`src/rtl/nubus_slvbus.sv`:
```
// NuBus slave responder: decodes card-addressed cycles into memory requests.
// Optional try-again-later timeout enabled by NUBUS_SLVBUS_RETRY_EN.
module nubus_slvbus #(
  parameter bit          SUPER_EN = 1'b0,
  parameter int unsigned WAIT_MAX = 255
) (
  input  logic        nub_clkn,
  input  logic        nub_resetn,
  input  logic [3:0]  nub_idn,
  input  logic        nub_startn,
  input  logic        nub_ackn,
  input  logic        nub_tm1n,
  input  logic        nub_tm0n,
  input  logic [31:0] nub_ad,
  output logic [31:0] slv_ad_o,
  output logic        slv_adoe_o,
  output logic        slv_ackn_o,
  output logic        slv_tm1n_o,
  output logic        slv_tm0n_o,
  output logic        slv_tmoe_o,
  output logic        mem_valid,
  output logic [31:0] mem_addr,
  output logic [3:0]  mem_write,
  output logic [31:0] mem_wdata,
  input  logic        mem_ready,
  input  logic [31:0] mem_rdata
);

  typedef enum logic [1:0] {
    IDLE, WDATA, MEM, ACK
  } state_t;

  state_t      state, state_nxt;
  logic [31:0] ad_nxt, addr_nxt, wdata_nxt;
  logic [3:0]  write_nxt;
  logic        adoe_nxt, ackn_nxt;
  logic        tm1n_nxt, tm0n_nxt, tmoe_nxt;
  logic        valid_nxt;
  logic        std_hit, sup_hit, start_ok;

`ifdef NUBUS_SLVBUS_RETRY_EN
  localparam logic [7:0] WMAX = 8'(WAIT_MAX);
  logic [7:0] cnt, cnt_nxt;
`endif

  assign std_hit  = nub_ad[31:24] == {4'hF, ~nub_idn};
  assign sup_hit  = SUPER_EN && (nub_ad[31:28] == ~nub_idn);
  assign start_ok = !nub_startn && nub_ackn && (std_hit || sup_hit);

  always_comb begin
    state_nxt = state;
    ad_nxt    = slv_ad_o;
    addr_nxt  = mem_addr;
    wdata_nxt = mem_wdata;
    write_nxt = mem_write;
    adoe_nxt  = 1'b0;
    ackn_nxt  = 1'b1;
    tm1n_nxt  = 1'b1;
    tm0n_nxt  = 1'b1;
    tmoe_nxt  = 1'b0;
    valid_nxt = 1'b0;
`ifdef NUBUS_SLVBUS_RETRY_EN
    cnt_nxt   = cnt;
`endif
    case (state)
      IDLE: begin
        if (start_ok) begin
          addr_nxt = {nub_ad[31:2], 2'b00};
`ifdef NUBUS_SLVBUS_RETRY_EN
          cnt_nxt  = '0;
`endif
          unique case (1'b1)
            nub_tm1n: begin
              write_nxt = 4'b0000;
              valid_nxt = 1'b1;
              state_nxt = MEM;
            end
            !nub_tm0n: begin
              write_nxt = 4'b0001 << nub_ad[1:0];
              state_nxt = WDATA;
            end
            default: begin
              state_nxt = WDATA;
              case (nub_ad[1:0])
                2'b00:   write_nxt = 4'b1111;
                2'b01:   write_nxt = 4'b0011;
                2'b11:   write_nxt = 4'b1100;
                default: begin
                  // reserved half-word code: error without touching memory
                  write_nxt = 4'b0000;
                  state_nxt = ACK;
                  ackn_nxt  = 1'b0;
                  tmoe_nxt  = 1'b1;
                  tm0n_nxt  = 1'b0;
                end
              endcase
            end
          endcase
        end
      end
      WDATA: begin
        wdata_nxt = nub_ad;
        valid_nxt = 1'b1;
        state_nxt = MEM;
      end
      MEM: begin
        valid_nxt = 1'b1;
`ifdef NUBUS_SLVBUS_RETRY_EN
        cnt_nxt   = cnt + 8'd1;
`endif
        if (mem_ready) begin
          valid_nxt = 1'b0;
          state_nxt = ACK;
          ackn_nxt  = 1'b0;
          tmoe_nxt  = 1'b1;
          if (mem_write == 4'b0000) begin
            ad_nxt   = mem_rdata;
            adoe_nxt = 1'b1;
          end
        end
`ifdef NUBUS_SLVBUS_RETRY_EN
        else if (cnt_nxt == WMAX) begin
          valid_nxt = 1'b0;
          state_nxt = ACK;
          ackn_nxt  = 1'b0;
          tmoe_nxt  = 1'b1;
          tm1n_nxt  = 1'b0;
          tm0n_nxt  = 1'b0;
        end
`endif
      end
      ACK: state_nxt = IDLE;
      default: state_nxt = IDLE;
    endcase
  end

  always_ff @(posedge nub_clkn or negedge nub_resetn) begin
    if (!nub_resetn) begin
      state      <= IDLE;
      slv_ad_o   <= '0;
      slv_adoe_o <= 1'b0;
      slv_ackn_o <= 1'b1;
      slv_tm1n_o <= 1'b1;
      slv_tm0n_o <= 1'b1;
      slv_tmoe_o <= 1'b0;
      mem_valid  <= 1'b0;
      mem_addr   <= '0;
      mem_write  <= '0;
      mem_wdata  <= '0;
    end else begin
      state      <= state_nxt;
      slv_ad_o   <= ad_nxt;
      slv_adoe_o <= adoe_nxt;
      slv_ackn_o <= ackn_nxt;
      slv_tm1n_o <= tm1n_nxt;
      slv_tm0n_o <= tm0n_nxt;
      slv_tmoe_o <= tmoe_nxt;
      mem_valid  <= valid_nxt;
      mem_addr   <= addr_nxt;
      mem_write  <= write_nxt;
      mem_wdata  <= wdata_nxt;
    end
  end

`ifdef NUBUS_SLVBUS_RETRY_EN
  always_ff @(posedge nub_clkn or negedge nub_resetn) begin
    if (!nub_resetn) cnt <= '0;
    else             cnt <= cnt_nxt;
  end
`endif

endmodule

```
`config.mk`:
```
export PLATFORM = asap7
export DESIGN_NAME = nubus_slvbus
export DESIGN_NICKNAME = d
export VERILOG_FILES = /design/src/rtl/nubus_slvbus.sv
export SDC_FILE = /design/constraint.sdc
export NUM_CORES = 1
export LEC_CHECK = 0
export BUFFER_PORTS_ARGS = -buffer_cell BUFx2_ASAP7_75t_R
export CAP_MARGIN = 0
export CELL_PAD_IN_SITES_DETAIL_PLACEMENT = 0
export CELL_PAD_IN_SITES_GLOBAL_PLACEMENT = 2
export CORE_MARGIN = 1.5
export CORE_UTILIZATION = 35
export CORNER = BC
export DETAILED_ROUTE_END_ITERATION = 10
export PLACE_DENSITY = 0.93
export SLEW_MARGIN = 30
export SYNTH_ARGS = -nofsm -noshare
export SYNTH_HDL_FRONTEND = slang
export SYNTH_SLANG_ARGS = --single-unit
```
`constraint.sdc`:
```
# times in ps, capacitances in fF
create_clock -name nub_clkn -period 520 [get_ports nub_clkn]
set_clock_uncertainty 10 [all_clocks]
set_input_delay 104 -clock nub_clkn [delete_from_list [all_inputs] [get_ports nub_clkn]]
set_output_delay 104 -clock nub_clkn [all_outputs]
set_load 1 [all_outputs]
```
==> flow_metrics.tcl, run 1 <==
set metrics [dict create \
    routed_wl_um 1740 \
    leakage_power_uw 0.0452 \
    drive_gt1_share_pct 31.6 \
    adder_and_majority_gate_portion_of_the_synthesized_area_pct 0 \
    yosysWarningCount 1 \
    floorplan.core_area_um2 194 \
    r2r_setup_slack_ps 239 \
    hp-start "mem_addr[30]$_DFFE_PN0P_" \
    timing.final.hold_violations 0 \
    grt_overflow 0 \
    total_power_uw 823 \
    syn_to_final_growth_pct 29.1 \
    detail_route.iter0.violations 119 \
    post_dp_cell_area_um2 88.1 \
    synth_cells 481 \
    ir_worst_vdd_v 0.00166 \
    setup_viol 0 \
    clkTransAtPathRegs_ps 23 \
    maximum_number_of_pins_on_one_net_before_global_route_repair 64 \
    worstSetupStartpointType "input port" \
    synthesized_flop_and_latch_total 105 \
    place.detailed.hpwl_um 1320 \
    clock_tree_from_tritoncts "built" \
    post_drt_wl_per_cell_um 2.04 \
    critical_path.reg2reg.startpoint "state[0]$_DFFE_PN0P_" \
    layout.cells.most_common_list "BUFx2_ASAP7_75t_R (178), INVx1_ASAP7_75t_R (113), TIEHIx1_ASAP7_75t_R (106)" \
    netlist.top_cell.by_area "DFFASRHQNx1_ASAP7_75t_R" \
    start_util_pct 36.0 \
    r2r-end "mem_addr[10]$_DFFE_PN0P_" \
    ctsHtreeMaxLevel 3 \
    p_per_area_nw_per_um2 9120 \
    crit_path_cell_trace "BUFx2 -> OA211x2 -> AND5x2 -> NAND3x2 -> AO21x2" \
    final_antenna_net_count 0 \
    crit_type "input port to register" \
    crit_path_top_delay_cell "NAND3x2_ASAP7_75t_R" \
    post-place-ws_ps 174 \
    rsz0062_at_grt "false" \
    critical_path.top_delay_family "simple AND/OR/NAND/NOR gates" \
    critical_path_arrival_ps 318 \
    drc_errors 0 \
    worst_r2r_path_depth 3 \
    seq_area_frac_synth_pct 56.9 \
    pin_count 181 \
    yosys.area_share.simple_pct 16.5 \
    worst-path-buf-inv 1 \
    timing.critical_path.slowest_cell_delay_ps 71 \
    hold_path_depth 1 \
    numCtsBuffers 9 \
    port-buffer-count 177 \
    critical_path_peak_fanout 34 \
    worst_margin_slew_ps 195 \
    combined_area_of_all_synthesized_cells_um2 69.9 \
    synth_area_per_cell_um2 0.145 \
    timing.max_cap.violations 0 \
    final-max-slew-violation-count 0 \
    synth_comb_area_leader "simple AND/OR/NAND/NOR gates" \
    final_min_period_over_clock_period_pct 56.5 \
    tns_ps 0 \
    max_slew_margin_pct 39.1 \
    synth_xor_area_share_pct 0.229 \
    routabilityCongestion 0.564 \
    synth-compound-area-share_pct 15.4 \
    crit_required_ps 544 \
    cts-hold-fix-buffers 0 \
    die-area_um2 293 \
    min-delay-path-class "register to register" \
    layout_commonest_cell "BUFx2_ASAP7_75t_R" \
    nNetsFinal 823 \
    route.detailed.vias_per_inst 6.00 \
    synth.top_cell.area_share_pct 56.9 \
    critPathCaptureType "register" \
    grt.total_usage_pct 7.01 \
    cts.root.buffer_cell "BUFx4_ASAP7_75t_R" \
    num_clock_sinks 105 \
    drt-pass1-iter-count 2 \
    detailroute.via_count 5114 \
    antenna-diode-count 0 \
    final.setup.worst_slack_ps 226 \
    first_pass_grt_wire_length_um 2660 \
    cts_repair_resize_count 0 \
    chipHeight_um 17.1 \
    finish.instance_area_um2 90.3 \
    final.min_clock_period_ps 294 \
    outcome "complete, no violations" \
    max-clock-path-buffers 2 \
    fmax_mhz 3410 \
    fp-row-count 51 \
    die-width_um 17.1 \
    ys_types 30 \
    cts_setup_buffers 0 \
    hold_path_end "mem_addr[30]$_DFFE_PN0P_" \
    clk-insertion-delay-late_ps 50 \
    grt_pass1_vias 4750 \
    synth.top_cells.by_area "DFFASRHQNx1_ASAP7_75t_R (57%), AO21x1_ASAP7_75t_R (9.0%), NOR2x1_ASAP7_75t_R (8.1%)" \
]
## worst max path at each step
| stage | slack, ps | from | to | cells past startpoint |
|---|---|---|---|---|
| 2_1_floorplan | 276 | nub_ad[31] | mem_write[3]$_DFFE_PN0P_ | 5 |
| 3_3_place_gp | 178 | nub_ad[31] | mem_write[2]$_DFFE_PN0P_ | 5 |
| 3_5_place_dp | 174 | nub_ad[31] | mem_write[2]$_DFFE_PN0P_ | 5 |
| 4_1_cts | 226 | nub_ad[31] | mem_write[2]$_DFFE_PN0P_ | 5 |
| 5_1_grt | 223 | nub_ad[31] | mem_write[2]$_DFFE_PN0P_ | 5 |
| 6_report | 226 | nub_ad[31] | mem_addr[10]$_DFFE_PN0P_ | 5 |
## cells in the mapped netlist
| cell | count |
|---|---|
| INVx1_ASAP7_75t_R | 113 |
| DFFASRHQNx1_ASAP7_75t_R | 105 |
| AO21x1_ASAP7_75t_R | 72 |
| NOR2x1_ASAP7_75t_R | 65 |
| AND4x1_ASAP7_75t_R | 32 |
| AO21x2_ASAP7_75t_R | 21 |
| BUFx2_ASAP7_75t_R | 21 |
| NAND2x1_ASAP7_75t_R | 9 |
| BUFx3_ASAP7_75t_R | 6 |
| OA21x2_ASAP7_75t_R | 6 |
| AND3x1_ASAP7_75t_R | 5 |
| AOI21x1_ASAP7_75t_R | 3 |
| BUFx6f_ASAP7_75t_R | 3 |
| AND5x2_ASAP7_75t_R | 2 |
| AO31x2_ASAP7_75t_R | 2 |
| OR2x2_ASAP7_75t_R | 2 |
| AND2x2_ASAP7_75t_R | 1 |
| AOI22x1_ASAP7_75t_R | 1 |
| BUFx4f_ASAP7_75t_R | 1 |
| NAND3x2_ASAP7_75t_R | 1 |
| OA211x2_ASAP7_75t_R | 1 |
| OA222x2_ASAP7_75t_R | 1 |
| OA22x2_ASAP7_75t_R | 1 |
| OA31x2_ASAP7_75t_R | 1 |
| OAI21x1_ASAP7_75t_R | 1 |
| OR3x1_ASAP7_75t_R | 1 |
| OR4x1_ASAP7_75t_R | 1 |
| TIEHIx1_ASAP7_75t_R | 1 |
| TIELOx1_ASAP7_75t_R | 1 |
| XOR2x2_ASAP7_75t_R | 1 |
## logic make-up after synthesis
family,count (synthesis)
other,2
XOR/XNOR,1
buffers and inverters,144
AO/OA/AOI/OAI,110
flip-flops,105
AND/OR/NAND/NOR,119
## layer usage
| layer | wire [µm] | track usage, % | up-vias |
|---|---|---|---|
| M4 | 226 | 3.97 | 87 |
| M2 | 693 | 16.3 | 2736 |
| M7 | 0 | 0 | - |
| M3 | 734 | 12.0 | 370 |
| M5 | 83 | 2.47 | 0 |
| M1 | - | - | 1921 |
| M6 | 0 | 0 | 0 |
## report_power, final
part           switching (µW)  internal, µW  leakage (µW)
Sequential               43.4           326        0.0122
Combinational             140           149        0.0318
Clock                    96.3          67.9       0.00122
Total                     280           543        0.0452
## sequential cells by signal, indices dropped and copies added, names as in the netlist
register / flops
mem_addr: 30
mem_valid: 1
mem_wdata: 32
mem_write: 4
slv_ackn_o: 1
slv_ad_o: 32
slv_adoe_o: 1
slv_tm0n_o: 1
slv_tmoe_o: 1
state: 2
## stage by stage
| step | hold slack, ps | cells | util (%) |
|---|---|---|---|
| after floorplan | 26.0 | 587 | - |
| after global placement | 27.9 | 837 | 45.4 |
| after detailed placement | 27.6 | 837 | 45.4 |
| after CTS | 28.4 | 851 | 46.2 |
| after global routing | 29.8 | 853 | 46.5 |
| final | 28.5 | 853 | 46.5 |
## layout make-up
cell class                      instances  area [µm²]
Fill cell                            1050         104
Clock buffer                           12        1.40
Tap cell                              102        2.97
Multi-Input combinational cell        230        22.5
Clock inverter                          2       0.160
Tie cell                              108        4.72
Inverter                              113        4.94
Sequential cell                       105        39.8
Timing Repair Buffer                  181        13.7
Note: power is estimated with default switching activity, not from simulation.
==> run 2, diff against run 1 <==
--- a/config.mk
+++ b/config.mk
@@ -10,10 +10,10 @@
 export CELL_PAD_IN_SITES_DETAIL_PLACEMENT = 0
 export CELL_PAD_IN_SITES_GLOBAL_PLACEMENT = 2
 export CORE_MARGIN = 1.5
-export CORE_UTILIZATION = 35
+export CORE_UTILIZATION = 33
 export CORNER = BC
 export DETAILED_ROUTE_END_ITERATION = 10
-export PLACE_DENSITY = 0.93
+export PLACE_DENSITY = 0.89
 export SLEW_MARGIN = 30
 export SYNTH_ARGS = -nofsm -noshare
 export SYNTH_HDL_FRONTEND = slang
==> constraint.sdc (replaced) <==
# times in ps, capacitances in fF
create_clock -name nub_clkn -period 273 [get_ports nub_clkn]
set_clock_uncertainty 10 [all_clocks]
set_input_delay 54.6 -clock nub_clkn [delete_from_list [all_inputs] [get_ports nub_clkn]]
set_output_delay 54.6 -clock nub_clkn [all_outputs]
set_load 1 [all_outputs]
==> run 2 against run 1 <==
Against the previous run:
- worst hold slack got worse by 24 ps
- sequential power is 88% higher
- clock power rose by 88%
- largest cell class unchanged
- critical path type is now register to register
==> flow_metrics.tcl, run 2 (synthesis results as in run 1) <==
set metrics [dict create \
    numCtsBuffers 9 \
    critPathCaptureType "register" \
    grt_pass1_vias 4924 \
    min-delay-path-class "input port to register" \
    final_antenna_net_count 0 \
    cts-hold-fix-buffers 0 \
    max-clock-path-buffers 2 \
    worst_margin_slew_ps 97.2 \
    hold_path_end "slv_ad_o[25]$_DFFE_PN0P_" \
    layout.core_utilization_pct 43.9 \
    detailroute.via_count 5240 \
    clk-insertion-delay-late_ps 50 \
    drive_gt1_share_pct 32.8 \
    critical_path_arrival_ps 248 \
    cts.root.buffer_cell "BUFx4_ASAP7_75t_R" \
    routed_wl_um 1710 \
    drc_errors 0 \
    hp-start "mem_rdata[25]" \
    r2r_setup_slack_ps 61 \
    critical_path.reg2reg.startpoint "state[1]$_DFFE_PN0P_" \
    tns_ps 0 \
    critical_path.top_delay_family "flip-flops" \
    layout.cells.most_common_list "BUFx2_ASAP7_75t_R (177), INVx1_ASAP7_75t_R (113), TIEHIx1_ASAP7_75t_R (106)" \
    cts_setup_buffers 0 \
    worst_r2r_path_depth 5 \
    layout_commonest_cell "BUFx2_ASAP7_75t_R" \
    setup_viol 0 \
    floorplan.core_area_um2 208 \
    ctsHtreeMaxLevel 3 \
    final_min_period_over_clock_period_pct 77.5 \
    grt.total_usage_pct 6.79 \
    num_clock_sinks 105 \
    critical_path_peak_fanout 51 \
    antenna-diode-count 0 \
    leakage_power_uw 0.0462 \
    multi_input_gate_area_um2 22.5 \
    crit_path_cell_trace "INVx1 -> AND4x2 -> BUFx6f -> NOR2x1 -> AO21x1" \
    maximum_number_of_pins_on_one_net_before_global_route_repair 52 \
    timing.critical_path.slowest_cell_delay_ps 59 \
    syn_to_final_growth_pct 30.7 \
    post_drt_wl_per_cell_um 1.97 \
    chipHeight_um 17.6 \
    fp-row-count 53 \
    first_pass_grt_wire_length_um 2640 \
    timing.max_cap.violations 0 \
    nNetsFinal 835 \
    outcome "complete, no violations" \
    place.detailed.hpwl_um 1370 \
    die-area_um2 308 \
    final.min_clock_period_ps 212 \
    p_per_area_nw_per_um2 17100 \
    die-width_um 17.6 \
    worstSetupStartpointType "register" \
    grt_overflow 0 \
    crit_path_top_delay_cell "DFFASRHQNx1_ASAP7_75t_R" \
    final-max-slew-violation-count 0 \
    max_slew_margin_pct 69.6 \
    crit_type "register to register" \
    ir_worst_vdd_v 0.00343 \
    hold_path_depth 2 \
    fmax_mhz 4730 \
    pin_count 181 \
    worst-path-buf-inv 2 \
    start_util_pct 33.6 \
    port-buffer-count 177 \
    route.detailed.vias_per_inst 6.02 \
    clkTransAtPathRegs_ps 24 \
    biggestRegsByFlops "mem_wdata (32), slv_ad_o (32), mem_addr (30)" \
    routabilityCongestion 0.536 \
    detail_route.iter0.violations 69 \
    r2r-end "slv_ad_o[3]$_DFFE_PN0P_" \
    number_of_fillers_in_the_final_layout 1084 \
    cts_repair_resize_count 0 \
    drt-pass1-iter-count 3 \
    rsz0062_at_grt "false" \
    crit_required_ps 309 \
    clock_tree_from_tritoncts "built" \
    timing.final.hold_violations 0 \
    ff_latch_area_um2 39.8 \
]
==> run 2: cell types whose count changed in the layout (fill, tap and decap cells not counted) <==
cell / previous run / this run
BUFx2_ASAP7_75t_R: 178 / 177
BUFx12f_ASAP7_75t_R: 1 / 0
BUFx3_ASAP7_75t_R: 1 / 10
INVx5_ASAP7_75t_R: 0 / 2
INVx4_ASAP7_75t_R: 1 / 0
BUFx6f_ASAP7_75t_R: 1 / 6
BUFx16f_ASAP7_75t_R: 1 / 0
BUFx12_ASAP7_75t_R: 1 / 0
INVx3_ASAP7_75t_R: 1 / 4
==> run 2: stage by stage <==
step | cell area, µm² | total power [µW] | worst slack [ps] | hold slack, ps | std cells
finish | 91.3 | 1560 | 61.4 | 4.18 | 871
global route | 91.3 | 1620 | 51.1 | 0.323 | 871
CTS | 91.3 | 1570 | 64.7 | 2.69 | 871
detailed placement | 89.7 | 1270 | 38.4 | 27.5 | 855
global placement | 89.7 | 1260 | 41.0 | 27.3 | 855
floorplan | 74.5 | 1060 | 77.9 | 18.8 | 587
==> run 2: worst max path at each step <==
stage | slack [ps] | cells past startpoint | endpoint | start
after global placement | 41 | 6 | slv_tmoe_o$_DFF_PN0_ | nub_ad[27]
after floorplan | 78 | 5 | mem_write[3]$_DFFE_PN0P_ | nub_ad[31]
final | 61 | 5 | slv_ad_o[3]$_DFFE_PN0P_ | state[1]$_DFFE_PN0P_
after detailed placement | 38 | 6 | slv_tmoe_o$_DFF_PN0_ | nub_ad[27]
after CTS | 65 | 5 | slv_ad_o[3]$_DFFE_PN0P_ | state[1]$_DFFE_PN0P_
after global routing | 51 | 5 | slv_ad_o[1]$_DFFE_PN0P_ | state[1]$_DFFE_PN0P_
==> run 2: where the power goes <==
part / internal (µW) / switching [µW] / leakage [µW] / total, µW
Combinational: 281 / 273 / 0.0328 / 554
Clock: 110 / 198 / 0.00120 / 308
Sequential: 621 / 75.4 / 0.0122 / 696
==> run 2: final cells by class <==
cell class / count / area share, %
Inverter: 113 / 5.41
Tie cell: 108 / 5.17
Tap cell: 106 / 3.38
Sequential cell: 105 / 43.6
Multi-Input combinational cell: 230 / 24.7
Clock buffer: 10 / 1.20
Timing Repair Buffer: 193 / 16.0
Clock inverter: 6 / 0.543
==> run 2: per-layer routing <==
metal / wire [µm] / vias up / global-route usage [%]
M7: 0 / - / 0
M6: 0 / 0 / 0
M5: 69 / 0 / 1.85
M4: 246 / 84 / 3.38
M3: 728 / 407 / 12.1
M2: 668 / 2802 / 16.3
M1: - / 1947 / -
==> run 3, diff against run 2 <==
--- a/config.mk
+++ b/config.mk
@@ -10,10 +10,10 @@
 export CELL_PAD_IN_SITES_DETAIL_PLACEMENT = 0
 export CELL_PAD_IN_SITES_GLOBAL_PLACEMENT = 2
 export CORE_MARGIN = 1.5
-export CORE_UTILIZATION = 33
+export CORE_UTILIZATION = 30
 export CORNER = BC
 export DETAILED_ROUTE_END_ITERATION = 10
-export PLACE_DENSITY = 0.89
+export PLACE_DENSITY = 0.85
 export SLEW_MARGIN = 30
 export SYNTH_ARGS = -nofsm -noshare
 export SYNTH_HDL_FRONTEND = slang
==> constraint.sdc (replaced) <==
# times in ps, capacitances in fF
create_clock -name nub_clkn -period 190 [get_ports nub_clkn]
set_clock_uncertainty 10 [all_clocks]
set_input_delay 38 -clock nub_clkn [delete_from_list [all_inputs] [get_ports nub_clkn]]
set_output_delay 38 -clock nub_clkn [all_outputs]
set_load 1 [all_outputs]
==> run 3 against run 2 <==
Against the previous run:
- wire length rose by 7.4%
- critical path depth fell by 1
- maximum frequency rose by 15%
- non-clock buffer count rose by 138
- die area rose by 8.3%
- worst hold slack got worse by 0.64 ps
- setup slack got worse by 56 ps
- power rose by 52%
- final area rose by 13%
- first-iteration DRC count rose by 80%
- sequential share of layout area fell by 4.9 points
==> flow_metrics.tcl, run 3 (synthesis results as in run 1) <==
set metrics [dict create \
    critPathCaptureType "register" \
    drt-pass1-iter-count 3 \
    final-max-slew-violation-count 0 \
    antenna-diode-count 0 \
    final_min_period_over_clock_period_pct 97.1 \
    grt_overflow 0 \
    ir_worst_vdd_v 0.00500 \
    fmax_mhz 5420 \
    drive_gt1_share_pct 43.1 \
    numCtsBuffers 9 \
    route.detailed.vias_per_inst 5.65 \
    crit_required_ps 217 \
    timing.final.hold_violations 0 \
    floorplan.core_area_um2 230 \
    die-width_um 18.3 \
    critical_path.startpoint "mem_write[2]$_DFFE_PN0P_" \
    worst_margin_slew_ps 93.1 \
    fp-row-count 56 \
    drc_errors 0 \
    critical_path_arrival_ps 212 \
    detailroute.via_count 5737 \
    routed_wl_um 1840 \
    syn_to_final_growth_pct 47.2 \
    grt_pass1_vias 5314 \
    setup_viol 0 \
    min-delay-path-class "input port to register" \
    place.detailed.hpwl_um 1400 \
    nNetsFinal 973 \
    port-buffer-count 177 \
    p_per_area_nw_per_um2 23100 \
    outcome "complete, no violations" \
    start_util_pct 30.4 \
    hp-start "nub_ad[17]" \
    biggestRegsByFlops "mem_wdata (32), slv_ad_o (32), mem_addr (30)" \
    final.min_clock_period_ps 185 \
    die-area_um2 334 \
    maximum_number_of_pins_on_one_net_before_global_route_repair 31 \
    leakage_power_uw 0.0542 \
    worstSetupStartpointType "register" \
    num_clock_sinks 105 \
    detail_route.iter0.violations 124 \
    clkTransAtPathRegs_ps 23 \
    clk-insertion-delay-late_ps 50 \
    first_pass_grt_wire_length_um 2880 \
    final_antenna_net_count 0 \
    post_dp_cell_area_um2 92.5 \
    critical_path.reg2reg.startpoint "mem_write[2]$_DFFE_PN0P_" \
    layout.core_utilization_pct 44.7 \
    max_slew_margin_pct 70.9 \
    grt.total_usage_pct 6.68 \
    critical_path_peak_fanout 30 \
    post_drt_wl_per_cell_um 1.81 \
    clock_tree_from_tritoncts "built" \
    ctsHtreeMaxLevel 3 \
    finish.instance_area_um2 103 \
    layout_commonest_cell "BUFx2_ASAP7_75t_R" \
    layout.cells.most_common_list "BUFx2_ASAP7_75t_R (293), INVx1_ASAP7_75t_R (113), TIEHIx1_ASAP7_75t_R (106)" \
    cts_repair_resize_count 0 \
    crit_type "register to register" \
    pin_count 181 \
    routabilityCongestion 0.538 \
    timing.max_cap.violations 0 \
    rsz0062_at_grt "false" \
    cts.root.buffer_cell "BUFx4_ASAP7_75t_R" \
    max-clock-path-buffers 2 \
    number_of_fillers_in_the_final_layout 1164 \
    chipHeight_um 18.3 \
]
==> run 3: repair_timing <==
action                                 CTS  global route
setup endpoints to repair                0             0
hold buffers                           111             5
setup buffers                            0             0
endpoints found under the hold margin   99             5
==> run 3: path summary, 6_finish.rpt <==
| check | endpoint | cells past startpoint | slack, ps |
|---|---|---|---|
| setup / recovery | slv_ad_o[0]$_DFFE_PN0P_ | 4 | 5 |
| hold / removal | mem_wdata[17]$_DFFE_PN0P_ | 3 | 4 |
| setup reg to reg | slv_ad_o[0]$_DFFE_PN0P_ | 4 | 5 |
| hold reg to reg | mem_addr[28]$_DFFE_PN0P_ | 1 | 28 |
| max in group asynchronous | mem_addr[2]$_DFFE_PN0P_ | 4 | 97 |
| min in group asynchronous | slv_ad_o[10]$_DFFE_PN0P_ | 3 | 10 |
==> run 3: cell type report <==
type | instances | area [µm²] | area share [%]
Inverter | 113 | 4.94 | 4.80
Sequential cell | 105 | 39.8 | 38.7
Clock inverter | 6 | 0.773 | 0.751
Tie cell | 108 | 4.72 | 4.59
Tap cell | 112 | 3.27 | 3.17
Timing Repair Buffer | 331 | 25.7 | 25.0
Clock buffer | 10 | 1.15 | 1.12
Multi-Input combinational cell | 230 | 22.5 | 21.9
==> run 3: report_power, final <==
part | internal [µW] | switching [µW] | total [µW]
logic | 482 | 417 | 899
registers | 892 | 106 | 998
clock network | 174 | 303 | 477
total | 1550 | 826 | 2370
==> run 3: per-stage QoR <==
stage | setup slack, ps | total power (µW) | TNS [ps] | instances | hold slack, ps
detailed placement | -11.3 | 1870 | -283 | 883 | 27.0
finish | 5.45 | 2370 | 0 | 1015 | 3.55
global route | 0.962 | 2470 | 0 | 1015 | 0.164
global placement | -8.99 | 1870 | -207 | 883 | 27.8
floorplan | 4.87 | 1530 | 0 | 587 | 2.21
CTS | 6.79 | 2390 | 0 | 1010 | 0.0406
==> run 3: layer usage <==
layer / track usage [%] / wire, µm / vias up
M6: 0 / 0 / 0
M3: 11.8 / 793 / 364
M4: 2.60 / 182 / 92
M5: 2.27 / 82 / 0
M1: - / - / 2223
M7: 0 / 0 / -
M2: 16.3 / 780 / 3058
==> run 3: critical path, stage by stage (launching register included) <==
cell	delay [ps]
DFFASRHQNx1_ASAP7_75t_R	47
AND4x1_ASAP7_75t_R	24
AND4x2_ASAP7_75t_R	36
BUFx6f_ASAP7_75t_R	26
AO21x1_ASAP7_75t_R	19
